`src/rtl/alu_writeback_stage.sv`:
```
// ALU writeback stage: 2-entry in-order FIFO feeding register-file writeback,
// PSR merge on commit and branch condition evaluation. Optional: PSR_BYPASS_EN.
module alu_writeback_stage #(
  parameter int unsigned WIDTH   = 16,
  parameter int unsigned REGBITS = 4
) (
  input  logic               clk,
  input  logic               reset,
  input  logic               in_valid,
  output logic               in_ready,
  input  logic [WIDTH-1:0]   in_result,
  input  logic [7:0]         in_psr,
  input  logic [4:0]         in_flag_mask,
  input  logic [REGBITS-1:0] in_dst,
  input  logic               in_reg_we,
  output logic               out_valid,
  input  logic               out_ready,
  output logic [WIDTH-1:0]   out_result,
  output logic [REGBITS-1:0] out_dst,
  output logic               out_reg_we,
  output logic [7:0]         psr,
  input  logic [3:0]         cond,
  output logic               cond_true
);

  typedef enum logic [1:0] {
    OCC_EMPTY = 2'd0,
    OCC_ONE   = 2'd1,
    OCC_FULL  = 2'd2
  } occ_t;

  typedef struct packed {
    logic [WIDTH-1:0]   result;
    logic [REGBITS-1:0] dst;
    logic               we;
    logic [4:0]         flags;
    logic [4:0]         mask;
  } entry_t;

  occ_t       occ;
  entry_t     head;
  entry_t     tail;
  entry_t     in_entry;
  logic       in_ready_q;
  logic       out_valid_q;
  logic [4:0] psr_q;
  logic [4:0] psr_next;
  logic [4:0] cond_flags;
  logic       push;
  logic       pop;
  logic       unused_psr_hi;

  assign unused_psr_hi = ^in_psr[7:5];
  assign in_entry      = '{in_result, in_dst, in_reg_we, in_psr[4:0], in_flag_mask};

  assign push = in_valid & in_ready_q;
  assign pop  = out_valid_q & out_ready;

  always_comb begin
    psr_next = psr_q;
    if (pop) psr_next = (psr_q & ~head.mask) | (head.flags & head.mask);
  end

  // Head is a dedicated register so the outputs are clean after reset;
  // the tail slot only ever holds the younger of two buffered entries.
  always_ff @(posedge clk) begin
    if (reset) begin
      occ         <= OCC_EMPTY;
      in_ready_q  <= 1'b1;
      out_valid_q <= 1'b0;
      head        <= '0;
      psr_q       <= '0;
    end else begin
      psr_q <= psr_next;
      unique case (occ)
        OCC_EMPTY: begin
          if (push) begin
            head        <= in_entry;
            occ         <= OCC_ONE;
            out_valid_q <= 1'b1;
          end
        end
        OCC_ONE: begin
          if (push && pop) begin
            head <= in_entry;
          end else if (push) begin
            tail       <= in_entry;
            occ        <= OCC_FULL;
            in_ready_q <= 1'b0;
          end else if (pop) begin
            occ         <= OCC_EMPTY;
            out_valid_q <= 1'b0;
          end
        end
        OCC_FULL: begin
          if (pop) begin
            head       <= tail;
            occ        <= OCC_ONE;
            in_ready_q <= 1'b1;
          end
        end
        default: begin
          occ         <= OCC_EMPTY;
          in_ready_q  <= 1'b1;
          out_valid_q <= 1'b0;
        end
      endcase
    end
  end

  assign in_ready   = in_ready_q;
  assign out_valid  = out_valid_q;
  assign out_result = head.result;
  assign out_dst    = head.dst;
  assign out_reg_we = head.we;
  assign psr        = {3'b000, psr_q};

`ifdef PSR_BYPASS_EN
  assign cond_flags = psr_next;
`else
  assign cond_flags = psr_q;
`endif

  // Flag order in cond_flags: {Z, C, F, N, L}
  always_comb begin
    cond_true = 1'b0;
    unique case (cond)
      4'b0000: cond_true =  cond_flags[4];
      4'b0001: cond_true = ~cond_flags[4];
      4'b0010: cond_true =  cond_flags[3];
      4'b0011: cond_true = ~cond_flags[3];
      4'b0100: cond_true =  cond_flags[0];
      4'b0101: cond_true = ~cond_flags[0];
      4'b0110: cond_true =  cond_flags[1];
      4'b0111: cond_true = ~cond_flags[1];
      4'b1000: cond_true =  cond_flags[2];
      4'b1001: cond_true = ~cond_flags[2];
      4'b1010: cond_true = ~cond_flags[0] & ~cond_flags[4];
      4'b1011: cond_true =  cond_flags[0] |  cond_flags[4];
      4'b1100: cond_true = ~cond_flags[1] & ~cond_flags[4];
      4'b1101: cond_true =  cond_flags[1] |  cond_flags[4];
      4'b1110: cond_true = 1'b1;
      4'b1111: cond_true = 1'b0;
      default: cond_true = 1'b0;
    endcase
  end

endmodule

```
`config.mk`:
```
export PLATFORM = asap7
export DESIGN_NAME = alu_writeback_stage
export DESIGN_NICKNAME = d
export VERILOG_FILES = /design/src/rtl/alu_writeback_stage.sv
export SDC_FILE = /design/constraint.sdc
export NUM_CORES = 1
export LEC_CHECK = 0
export ABC_AREA = 1
export BUFFER_PORTS_ARGS = -buffer_cell BUFx2_ASAP7_75t_R
export CELL_PAD_IN_SITES_DETAIL_PLACEMENT = 1
export CELL_PAD_IN_SITES_GLOBAL_PLACEMENT = 2
export CORE_MARGIN = 0.5
export CORE_UTILIZATION = 37
export CORNER = WC
export DETAILED_ROUTE_END_ITERATION = 8
export PLACE_DENSITY = 0.85
export SLEW_MARGIN = 20
export SYNTH_ARGS = -nofsm -noshare
export SYNTH_HDL_FRONTEND = slang
export SYNTH_SLANG_ARGS = --single-unit
```
`constraint.sdc`:
```
# times in ps, capacitances in fF
create_clock -name clk -period 395 [get_ports clk]
set_clock_uncertainty 10 [all_clocks]
set_input_delay 0 -clock clk [delete_from_list [all_inputs] [get_ports clk]]
set_output_delay 0 -clock clk [all_outputs]
set_load 0.5 [all_outputs]
```
# ---- After elaboration in Yosys (flattened, before gate mapping)
# Index checks and enable logic that the tools add are counted.
dict set report word_totals {
  regBits 71
  input_bits 42
  out_inout_bits 32
}
dict set report classes {
  n_eq_ne 25
  mux 20
  bitwise 19
  reduce_logical 9
}
# op count
set ops {}
lappend ops {{$mux 31} 3}
lappend ops {{$pmux 31 s3} 1}
lappend ops {{$eq 4x4->1 const B} 8}
lappend ops {{$eq 4x3->1 const B} 4}
lappend ops {{$pmux 1 s16} 1}
lappend ops {{$reduce_and 4->1} 4}
lappend ops {{$ne 2x2->1 const B} 7}
lappend ops {{$and 5x5->5} 2}
lappend ops {{$mux 2} 5}
lappend ops {{$not 1->1} 9}
lappend ops {{$eq 4x2->1 const B} 2}
lappend ops {{$mux 1} 7}
lappend ops {{$pmux 1 s3} 2}
lappend ops {{$pmux 2 s3} 1}
lappend ops {{$not 5->5} 1}
lappend ops {{$or 5x5->5} 1}
lappend ops {{$reduce_and 5->1} 1}
lappend ops {{$and 1x1->1} 4}
lappend ops {{$eq 4x1->1 const B} 1}
lappend ops {{$logic_not 4->1} 1}
lappend ops {{$ne 3x3->1 const B} 1}
lappend ops {{$reduce_bool 3->1} 1}
lappend ops {{$eq 2x1->1 const B} 1}
lappend ops {{$eq 2x2->1 const B} 1}
lappend ops {{other kinds (3)} 4}

# ---- Depth between registers and ports, before layout
# Gate-level depths: netlist (run 1).
dict set report depth {
  word_depth 5
  mapped_depth 9
  depth_no_buf 7
}

# ---- Least setup slack after synthesis (run 1)
# OpenSTA, ideal clock, no wires.
dict set report synth_path {
  path_kind {reg2reg}
  from {reg occ[0]}
  to {reg tail[11] (netlist name)}
  setup_time_ps 29.9
  arrival_time_ps 334.6
  required_time_ps 355.1
  path_slack_ps 20.5
  path_stages_with_launch 10
  synth_period_minus_slack_ps 374.5
  cell_sequence {DFFHQNx1 > BUFx3 > INVx1 > NAND2x1 > NOR2x1 > AND3x1 > BUFx3 > BUFx4f > NAND2x1 > OAI21x1}
}
dict set report synth_between {
  elab_chain_len 2
}
# element line_no
set synth_lines {}
lappend synth_lines {{start: declaration} 40} ;# occ_t occ;
lappend synth_lines {{start signal: assignment} 68} ;# occ <= OCC_EMPTY;
lappend synth_lines {{start signal: assignment} 79} ;# occ <= OCC_ONE;
lappend synth_lines {{start signal: assignment} 88} ;# occ <= OCC_FULL;
lappend synth_lines {{$eq 2x1->1} 75} ;# unique case (occ)
lappend synth_lines {{$reduce_and 4->1 (no line)} n/a}
lappend synth_lines {{end signal: assignment} 87} ;# tail <= in_entry;
lappend synth_lines {{end: declaration} 42} ;# entry_t tail;
# No other way between the ends.
# A chain may end at the register's enable or synchronous reset.

# ---- Worst setup path after layout (run 1)
dict set report layout_path {
  from {reg occ[0]}
  to {reg head (netlist bit out_result[8])}
}
dict set report layout_between {
  elab_chain_len 3
  word_cells_on_any_way 9
}
# element line_no
set layout_lines {}
lappend layout_lines {{$eq 2x1->1, or another cell as far along} 75}
lappend layout_lines {{$ne 2x2->1 (no line) / $reduce_bool 3->1 (equally long branches)} n/a}
lappend layout_lines {{$reduce_and 4->1 (no line)} n/a}
lappend layout_lines {{end signal: assignment} 78} ;# head <= in_entry;
lappend layout_lines {{end signal: assignment} 85} ;# head <= in_entry;
lappend layout_lines {{end signal: assignment} 97} ;# head <= tail;
lappend layout_lines {{end: declaration} 41} ;# entry_t head;
# Several ways; a longest one is shown, not always the timed one.

==> results.py, run 1 <==
metrics = {
    "run_status": {
        "outcome": "finished clean",
    },
    "power_and_ir_drop": {
        "power.density_cell_area_nw_per_um2": 9792,
        "total_leakage_power_nw": 866.5,
        "p_total_mw": 0.7584,
        "ir_drop_mv": 2.573,
    },
    "die": {
        "dieArea_um2": 192.7,
        "io_pins": 74,
        "core_area_um2": 162.4,
        "die_width_um": 13.88,
        "num_rows": 47,
        "start_util_pct": 37.80,
        "fp.dieH_um": 13.88,
    },
    "sta": {
        "timing.final.crit_share_pct": 97.93,
        "worst_slack_ps": 8.178,
        "hold_viol": 0,
        "fmax_mhz": 2585,
        "worst_pin_slew_ps": 211.3,
        "final_max_slew_viol_count": 0,
        "max_slew_margin_pct": 33.98,
        "setup_tns_ps": 0,
        "finalSetupViolations": 0,
        "rsz0062_at_grt": "true",
        "min_period_ps": 386.8,
    },
    "setup_path": {
        "endpoint_kind": "flop",
        "start_kind": "flop",
        "cp_num_buf_inv": 3,
        "critPathMaxStageDelay_ps": 98,
        "crit_type": "reg2reg",
        "worstPathMaxFanout": 15,
        "required_ps": 450,
        "crit_top_cell": "AOI21x1",
        "cp_top_family": "buffers and inverters",
        "crit_chain": "BUFx3 -> NAND2x2 -> INVx2 -> AOI21x1 -> BUFx10 -> NAND3x1 -> AOI21x1",
        "worstPathArrival_ps": 442,
        "cp_slowest_cell": "DFFHQNx1",
    },
    "synthesis": {
        "ys_ff_latch": 71,
        "synth.lib_cells_used.distinct": 21,
        "synthCells": 486,
        "syn_area_um2": 61.40,
        "synth_comb_area_leader": "compound AO/OA/AOI/OAI gates",
        "synth.avg_cell_area_um2": 0.1263,
        "synth_area_leaders": "DFFHQNx1, OAI21x1, NAND2x1",
        "synth-compound-area-share_pct": 28.71,
        "synth_top_area_share_pct": 33.72,
        "synthAdderAreaFrac_pct": 0,
        "synth_top_area_cell": "DFFHQNx1",
        "yosys.area_share.simple_pct": 25.72,
        "ys_seq_area_share_pct": 33.72,
        "synth_xor_area_share_pct": 0,
        "yosys_warnings": 1,
    },
    "placed_design": {
        "gp_congestion": 0.5449,
        "place_ws_ps": 4.266,
        "hpwl_um": 814.4,
        "portBuffers": 67,
    },
    "grt": {
        "grt_pass1_vias": 4504,
        "gr-total-overflow": 0,
        "grt_pass1_wl_mm": 2.005,
        "grt_use_total_pct": 8.034,
        "grt_start_max_net_pins": 33,
    },
    "worst_hold_path": {
        "hp-class": "in2reg",
    },
    "clock_network": {
        "cts-root-buf": "BUFx4",
        "clk_latency_ps": 91,
        "cts_tree": "done",
        "cts-buffers-inserted": 9,
        "clock-sinks": 71,
        "clk_path_buf_depth": 2,
        "path_clk_slew_ps": 35,
        "h-tree-depth": 3,
    },
    "detailed_routing": {
        "routed_wl_mm": 1.203,
        "drt_pre_antenna_iters": 2,
        "via_count": 4480,
        "drc": 0,
        "viasPerCell": 6.079,
        "antenna_left": 0,
        "avgRoutedWirePerCell_um": 1.632,
        "drt_iter0_drc": 60,
    },
    "final_layout": {
        "diodes": 0,
        "nets": 681,
        "area_growth_syn_to_layout_pct": 26.15,
        "num-fill-cells": 1097,
        "drive_gt1_share_pct": 36.08,
    },
    "flow_run": {
        "drv_cap": 0,
    },
}
## synthesized netlist by cell type (all sizes together)
cell type / n
TIELO: 1
OAI21: 103
NAND3: 33
NAND2: 92
OA21: 1
AO21: 3
INV: 51
AND3: 4
AND2: 3
NOR2: 15
BUF: 61
OA211: 5
DFFHQN: 71
AOI21: 40
NOR3: 2
OR3: 1
## routing by layer
metal	global-route usage (%)	routed length, µm	vias to the layer above
M6	0	0	0
M5	2.568	39	0
M2	16.72	464	2413
M1	-	-	1846
M7	0	0	-
M4	1.932	55	49
M3	17.55	643	172
## repair_timing
action / in CTS / in global routing
pin swaps: 0 / 5
endpoints found under the hold margin: 65 / 0
hold buffers: 101 / 0
resized for setup: 0 / 13
setup buffers: 5 / 3
endpoints found under the setup margin: 7 / 42
## flip-flops by register name, indices dropped and copies added (netlist names), 2 cells and up
signal      flops
tail           31
out_result     16
head           10
cond_flags      5
out_dst         4
occ             2
## cell type report
type	instances	area (µm²)	share of cell area (%)
Clock buffer	15	2.260	2.918
Tap cell	94	2.741	3.539
Tie cell	3	0.1312	0.1694
Timing Repair Buffer	201	15.73	20.31
Sequential cell	71	20.70	26.73
Inverter	51	2.274	2.937
Multi-Input combinational cell	302	33.61	43.39
## logic make-up after synthesis
kind of cell,count (synthesis)
other,1
AOI/OAI and AO/OA,152
and+or+nand+nor,150
DFF,71
buffers and inverters,112
## power breakdown
group	internal, mW	switching (mW)
registers	0.277	0.0421
clock network	0.0874	0.0573
logic	0.122	0.172
## worst reg2reg max path: stages (launching register included)
cell      delay [ps]
DFFHQNx1          98
BUFx3             46
NAND2x2           31
INVx2             26
AOI21x1           42
BUFx10            62
NAND3x1           25
AOI21x1           19
## cells in the final DEF (no fill, tap or decap), drive strengths merged, types with 3 or more instances in the layout
cell / netlist / final
AO21: 3 / 3
BUF: 61 / 216
OAI21: 103 / 103
AOI21: 40 / 40
AND3: 4 / 4
INV: 51 / 51
NAND2: 92 / 92
OA211: 5 / 5
TIELO: 1 / 3
AND2: 3 / 3
DFFHQN: 71 / 71
NOR2: 15 / 15
NAND3: 33 / 33
## stage by stage
step / instances / hold WS (ps) / utilization (%) / instance area (µm²)
floorplan: 488 / 1.177 / - / 61.48
global placement: 613 / 32.98 / 41.02 / 66.62
detailed placement: 613 / 34.25 / 41.02 / 66.62
CTS: 734 / 7.261 / 47.22 / 76.69
global route: 737 / 6.875 / 47.69 / 77.45
finish: 737 / 9.711 / 47.69 / 77.45
## final timing paths
kind | startpoint | to | slack [ps] | cells past startpoint
max | occ[0]$_SDFFE_PP0P_ | out_result[8]$_SDFFE_PP0P_ | 8 | 7
min | in_valid | out_valid$_SDFFE_PP0P_ | 10 | 6
max reg2reg | occ[0]$_SDFFE_PP0P_ | out_result[8]$_SDFFE_PP0P_ | 8 | 7
min reg2reg | tail[24]$_DFFE_PP_ | tail[24]$_DFFE_PP_ | 70 | 1
Note: power is estimated with default switching activity, not from simulation.
==> run 2: changes to the inputs <==
Settings changed: CELL_PAD_IN_SITES_DETAIL_PLACEMENT 1 to 2, CORE_MARGIN 0.5 to 1, GPL_ROUTABILITY_DRIVEN from default to 0.
==> run 2 against run 1 <==
  * Highest routed layer unchanged
  * First-iteration DRC count is 13% lower
  * Die area is 15% higher
  * Maximum frequency is 0.64% lower
  * Combinational power is 7.5% higher
  * Cell count is 0.68% higher
  * Largest cell class unchanged
  * Power is 0.52% higher
  * Critical endpoint is now occ[1]$_SDFFE_PP0P_
==> results.py, run 2 (same netlist as run 1, synthesis figures left out) <==
metrics = {
    "detailed_routing": {
        "drt_pre_antenna_iters": 4,
        "routed_wl_mm": 1.645,
        "viasPerCell": 6.282,
        "antenna_left": 0,
        "drc": 0,
        "avgRoutedWirePerCell_um": 2.217,
        "via_count": 4661,
        "drt_iter0_drc": 52,
    },
    "setup_path": {
        "crit_top_cell": "BUFx6f",
        "crit_chain": "INVx1 -> NAND2x2 -> BUFx6f -> BUFx6f -> NAND2x1 -> AND3x1 -> BUFx2",
        "critPathMaxStageDelay_ps": 95,
        "crit_type": "reg2reg",
        "worstPathMaxFanout": 16,
        "cp_top_family": "buffers and inverters",
        "endpoint_kind": "flop",
        "cp_slowest_cell": "DFFHQNx1",
        "start_kind": "flop",
        "required_ps": 463,
        "cp_num_buf_inv": 4,
        "worstPathArrival_ps": 457,
    },
    "power_and_ir_drop": {
        "total_leakage_power_nw": 886.7,
        "p_total_mw": 0.7623,
        "power.density_cell_area_nw_per_um2": 9791,
        "ir_drop_mv": 2.382,
    },
    "sta": {
        "worst_pin_slew_ps": 214.0,
        "max_slew_margin_pct": 33.11,
        "final_max_slew_viol_count": 0,
        "worst_slack_ps": 5.702,
        "hold_viol": 0,
        "timing.final.crit_share_pct": 98.56,
        "rsz0062_at_grt": "true",
        "min_period_ps": 389.3,
        "finalSetupViolations": 0,
        "fmax_mhz": 2569,
    },
    "clock_network": {
        "cts-buffers-inserted": 9,
        "cts-root-buf": "BUFx4",
        "clock-sinks": 71,
        "h-tree-depth": 3,
        "clk_latency_ps": 96,
        "path_clk_slew_ps": 35,
        "cts_tree": "done",
        "clk_path_buf_depth": 2,
    },
    "worst_hold_path": {
        "hp-class": "in2reg",
    },
    "final_layout": {
        "nets": 685,
        "final_cell_mix": "BUFx2, OAI21x1, NAND2x1, DFFHQNx1, INVx1",
        "layout_commonest_cell": "BUFx2",
        "fin_util_pct": 47.74,
        "largest_reg_flops": 31,
        "regMostFlops": "tail",
        "diodes": 0,
        "num-fill-cells": 1108,
        "design_area_um2": 77.86,
        "area_growth_syn_to_layout_pct": 26.81,
        "drive_gt1_share_pct": 36.73,
        "final_cells": 742,
    },
    "die": {
        "num_rows": 47,
        "die_width_um": 14.88,
        "dieArea_um2": 221.4,
        "fp.dieH_um": 14.88,
        "start_util_pct": 37.65,
        "io_pins": 74,
        "core_area_um2": 163.1,
    },
    "grt": {
        "grt.m2_usage_pct": 17.92,
        "grt_start_max_net_pins": 33,
        "grt_pass1_wl_mm": 2.549,
        "grt_pass1_vias": 4852,
        "grt_busiest_layer": "M3",
        "gr-total-overflow": 0,
        "grt_use_m4_pct": 2.027,
        "grt_use_m3_pct": 20.21,
        "grt_use_total_pct": 9.008,
    },
    "placed_design": {
        "dp_cells": 611,
        "placed_area_um2": 66.69,
        "portBuffers": 67,
        "place_ws_ps": 10.80,
        "hpwl_um": 922.4,
    },
    "flow_run": {
        "drv_cap": 0,
    },
    "run_status": {
        "outcome": "finished clean",
    },
}
## run 2: changes by cell type in the layout (fill, tap and decap cells not counted), sizes merged
cell  previous run  this run
INV             51        52
BUF            216       220
## run 2: worst paths after layout
check | start | to | slack [ps] | cells after the start
worst max-delay path | occ[1]$_SDFFE_PP0P_ | occ[1]$_SDFFE_PP0P_ | 6 | 7
worst min-delay path | in_result[8] | tail[23]$_DFFE_PP_ | 10 | 6
worst max register to register | occ[1]$_SDFFE_PP0P_ | occ[1]$_SDFFE_PP0P_ | 6 | 7
worst min register to register | tail[21]$_DFFE_PP_ | tail[21]$_DFFE_PP_ | 72 | 1
## run 2: cell type report
type | count | area, µm² | area share, %
multi-input combinational | 302 | 33.49 | 43.02
tap | 94 | 2.741 | 3.521
tie | 3 | 0.1312 | 0.1685
clock buffer | 15 | 1.750 | 2.247
sequential | 71 | 20.70 | 26.59
clock inverter | 1 | 0.07290 | 0.09363
inverter | 51 | 2.289 | 2.940
timing repair buffer | 205 | 16.68 | 21.42
## run 2: per-layer routing
layer | share of wire, % | routed length (µm) | vias to the layer above
M7 | 0 | 0 | -
M6 | 0 | 0 | 0
M5 | 3.6 | 59 | 0
M4 | 4.1 | 67 | 60
M3 | 55 | 900 | 156
M2 | 38 | 618 | 2589
M1 | - | - | 1856
## run 2: through the flow
step                      setup TNS [ps]  hold slack, ps
final                                  0           10.50
after global routing              -115.6           5.902
after CTS                              0           6.569
after detailed placement               0           34.43
after global placement                 0           33.06
after floorplan                        0           1.177
## run 2: power by group
part           switching [mW]  internal, mW  leakage, nW  total (mW)
clock                  0.0623        0.0620         31.0       0.124
combinational           0.185         0.130          652       0.316
sequential             0.0452         0.277          204       0.322
total                   0.292         0.469          887       0.762
## run 2: worst min-delay path: cells and delay by family
kind            cells  cell delay, ps
simple gates        1              19
buf+inv             4             105
compound gates      1              13
## run 2: what timing repair did
action                                  in CTS  in global routing
pin swaps                                    0                  2
setup buffers                                4                  6
cloned                                       0                  4
gates resized for setup                      0                 29
hold endpoints to repair                    71                  0
endpoints found under the setup margin       1                 60
hold buffers                               101                  0
==> run 3: changes to the inputs <==
Settings changed: ABC_AREA 1 to default.
==> run 3 against run 2 <==
  * The run now ends with negative setup slack unresolved
  * Combinational power decreased by 47%
  * Utilization is 2.8 points higher
  * Maximum frequency decreased by 8.4%
  * Cell area fell by 12%
  * Wire length fell by 13%
  * Via count shrank 13%
  * Largest cell class unchanged
  * Sequential share of layout area increased by 3.7 points
  * Synthesized cell count decreased by 23%
  * Die area fell by 15%
  * Count of clock-buffer cells in the layout shrank 2
  * Synthesized area decreased by 18%
==> results.py, run 3 <==
metrics = {
    "synthesis": {
        "ys.flop_type": "DFFHQNx1",
        "ys_seq_area_share_pct": 40.90,
        "synth.lib_cells_used.distinct": 31,
        "yosys_warnings": 1,
        "synth.avg_cell_area_um2": 0.1357,
        "synthArstFlopShare_pct": 0,
        "synthTopCellsByCount": "DFFHQNx1, NAND2x1, BUFx2",
        "ys_ff_latch": 71,
        "synthCells": 373,
        "yosysMostFrequentCell": "DFFHQNx1",
        "synth_top_area_cell": "DFFHQNx1",
        "synth_area_leaders": "DFFHQNx1, NAND2x1, AOI211x1",
        "syn_area_um2": 50.62,
        "synth_top_area_share_pct": 40.90,
    },
    "setup_path": {
        "cp_num_buf_inv": 3,
        "crit_type": "reg2reg",
        "crit_chain": "BUFx3 -> INVx3 -> OR3x1 -> OR4x2 -> BUFx12f -> NAND2x1 -> OA21x2",
        "critPathMaxStageDelay_ps": 96,
        "rr_endpoint": "tail[10]$_DFFE_PP_",
        "r2r_start": "occ[1]$_SDFFE_PP0P_",
        "worstPathArrival_ps": 488,
        "r2r_slack_ps": -30,
        "cp_slowest_cell": "OR4x2",
        "start_kind": "flop",
        "endpoint_kind": "flop",
        "required_ps": 458,
        "r2r_cells": 7,
        "cp_top_family": "simple AND/OR/NAND/NOR gates",
        "worstPathMaxFanout": 19,
    },
    "detailed_routing": {
        "drt_pre_antenna_iters": 3,
        "drc": 0,
        "viasPerCell": 6.399,
        "antenna_left": 0,
        "routed_wl_mm": 1.435,
        "via_count": 4044,
        "drt_iter0_drc": 63,
        "avgRoutedWirePerCell_um": 2.271,
    },
    "placed_design": {
        "dp_cells": 496,
        "place_ws_ps": -3.671,
        "hpwl_um": 725.2,
        "portBuffers": 67,
    },
    "grt": {
        "grt_use_m3_pct": 19.39,
        "grt_pass1_wl_mm": 2.123,
        "gr-total-overflow": 0,
        "grt_start_max_net_pins": 40,
        "grt_use_m4_pct": 2.601,
        "grt_busiest_layer": "M3",
        "grt_pass1_vias": 4161,
        "grt_use_total_pct": 8.732,
        "grt.m2_usage_pct": 17.72,
    },
    "final_layout": {
        "layout_commonest_cell": "BUFx2",
        "largest_reg_flops": 31,
        "diodes": 0,
        "fin_util_pct": 50.54,
        "num-fill-cells": 924,
        "drive_gt1_share_pct": 55.68,
        "final_cell_mix": "BUFx2, DFFHQNx1, NAND2x1, INVx1, OA21x2",
        "nets": 583,
        "regMostFlops": "tail",
        "area_growth_syn_to_layout_pct": 35.20,
        "final_cells": 632,
    },
    "clock_network": {
        "clk_path_buf_depth": 2,
        "h-tree-depth": 3,
        "cts-buffers-inserted": 9,
        "cts_tree": "done",
        "path_clk_slew_ps": 34,
        "clock-sinks": 71,
        "clk_latency_ps": 92,
        "cts-root-buf": "BUFx4",
    },
    "die": {
        "fp.dieH_um": 13.70,
        "io_pins": 74,
        "num_rows": 43,
        "start_util_pct": 37.38,
        "core_area_um2": 135.4,
        "dieArea_um2": 187.6,
        "die_width_um": 13.70,
    },
    "run_status": {
        "outcome": "finished with violations",
        "violations": "negative setup slack",
    },
    "worst_hold_path": {
        "hold_path_end": "occ[0]$_SDFFE_PP0P_",
        "min_from": "reset",
        "hp-class": "in2reg",
        "min_path_cells": 5,
    },
    "sta": {
        "worst_pin_slew_ps": 67.59,
        "worst_slack_ps": -30.21,
        "timing.final.crit_share_pct": 107.6,
        "finalSetupViolations": 61,
        "final_max_slew_viol_count": 0,
        "max_slew_margin_pct": 78.88,
        "hold_viol": 0,
        "min_period_ps": 425.2,
        "fmax_mhz": 2352,
        "rsz0062_at_grt": "true",
    },
    "power_and_ir_drop": {
        "total_leakage_power_nw": 827.2,
        "power.density_cell_area_nw_per_um2": 8245,
        "ir_drop_mv": 2.541,
    },
    "flow_run": {
        "drv_cap": 0,
    },
}
## run 3: cell families after synthesis
| logic type | Yosys count | synth area share, % |
|---|---|---|
| other cells | 1 | 0.08641 |
| flops | 71 | 40.90 |
| compound gates | 117 | 29.35 |
| simple gates | 97 | 17.14 |
| xor+xnor | 3 | 0.9505 |
| buf+inv | 84 | 11.58 |
## run 3: through the flow
stage | power [mW] | cell area, µm² | setup TNS [ps] | hold WS, ps
floorplan | 0.3864 | 50.71 | -100.7 | 7.137
global placement | 0.4058 | 55.65 | 0 | 35.78
detailed placement | 0.4100 | 55.65 | -9.755 | 36.13
CTS | 0.5473 | 65.60 | -627.6 | 0.5184
global route | 0.5803 | 68.44 | -2006 | -1.705
finish | 0.5643 | 68.44 | -1245 | 1.015
## run 3: timing repair
action	in CTS	in global routing
resized for setup	10	26
endpoints found under the hold margin	66	22
hold buffers	98	2
pin swaps	3	22
setup endpoints to repair	37	63
cloned	3	7
setup buffers	4	5
## run 3: layer usage
layer	share of wire, %	wire (µm)	vias up
M5	2.4	35	0
M7	0	0	-
M2	39	553	2255
M6	0	0	0
M4	5.6	81	39
M3	53	765	165
M1	-	-	1585
## run 3: worst max-delay path by stage
stage	start	end	slack [ps]	cells past startpoint
4_1_cts	cond_flags[1]$_SDFFE_PP0P_	cond_true	-25	6
3_3_place_gp	occ[1]$_SDFFE_PP0P_	tail[21]$_DFFE_PP_	5	6
3_5_place_dp	occ[1]$_SDFFE_PP0P_	out_result[3]$_SDFFE_PP0P_	-4	6
5_1_grt	occ[1]$_SDFFE_PP0P_	tail[10]$_DFFE_PP_	-41	7
2_1_floorplan	occ[1]$_SDFFE_PP0P_	tail[11]$_DFFE_PP_	-4	7
6_report	occ[1]$_SDFFE_PP0P_	tail[10]$_DFFE_PP_	-30	7
## run 3: final cells by class
type | instances | area, µm² | share of cell area (%)
clock buffer | 13 | 1.648 | 2.407
sequential | 71 | 20.70 | 30.25
multi-input combinational | 217 | 24.39 | 35.64
tie | 3 | 0.1312 | 0.1917
inverter | 36 | 1.633 | 2.386
clock inverter | 3 | 0.2479 | 0.3622
tap | 86 | 2.508 | 3.664
timing repair buffer | 203 | 17.18 | 25.10
## run 3: tightest hold or removal path, delay by kind of cell
kind | cells | cell delay, ps
compound gates | 1 | 17
buf+inv | 4 | 106
## run 3: power breakdown
group          leakage, nW  switching [mW]  internal [mW]  total (mW)
combinational          580          0.0676         0.0977       0.166
clock                 33.4          0.0618         0.0634       0.125
sequential             213          0.0325          0.241       0.273
total                  827           0.162          0.402       0.564
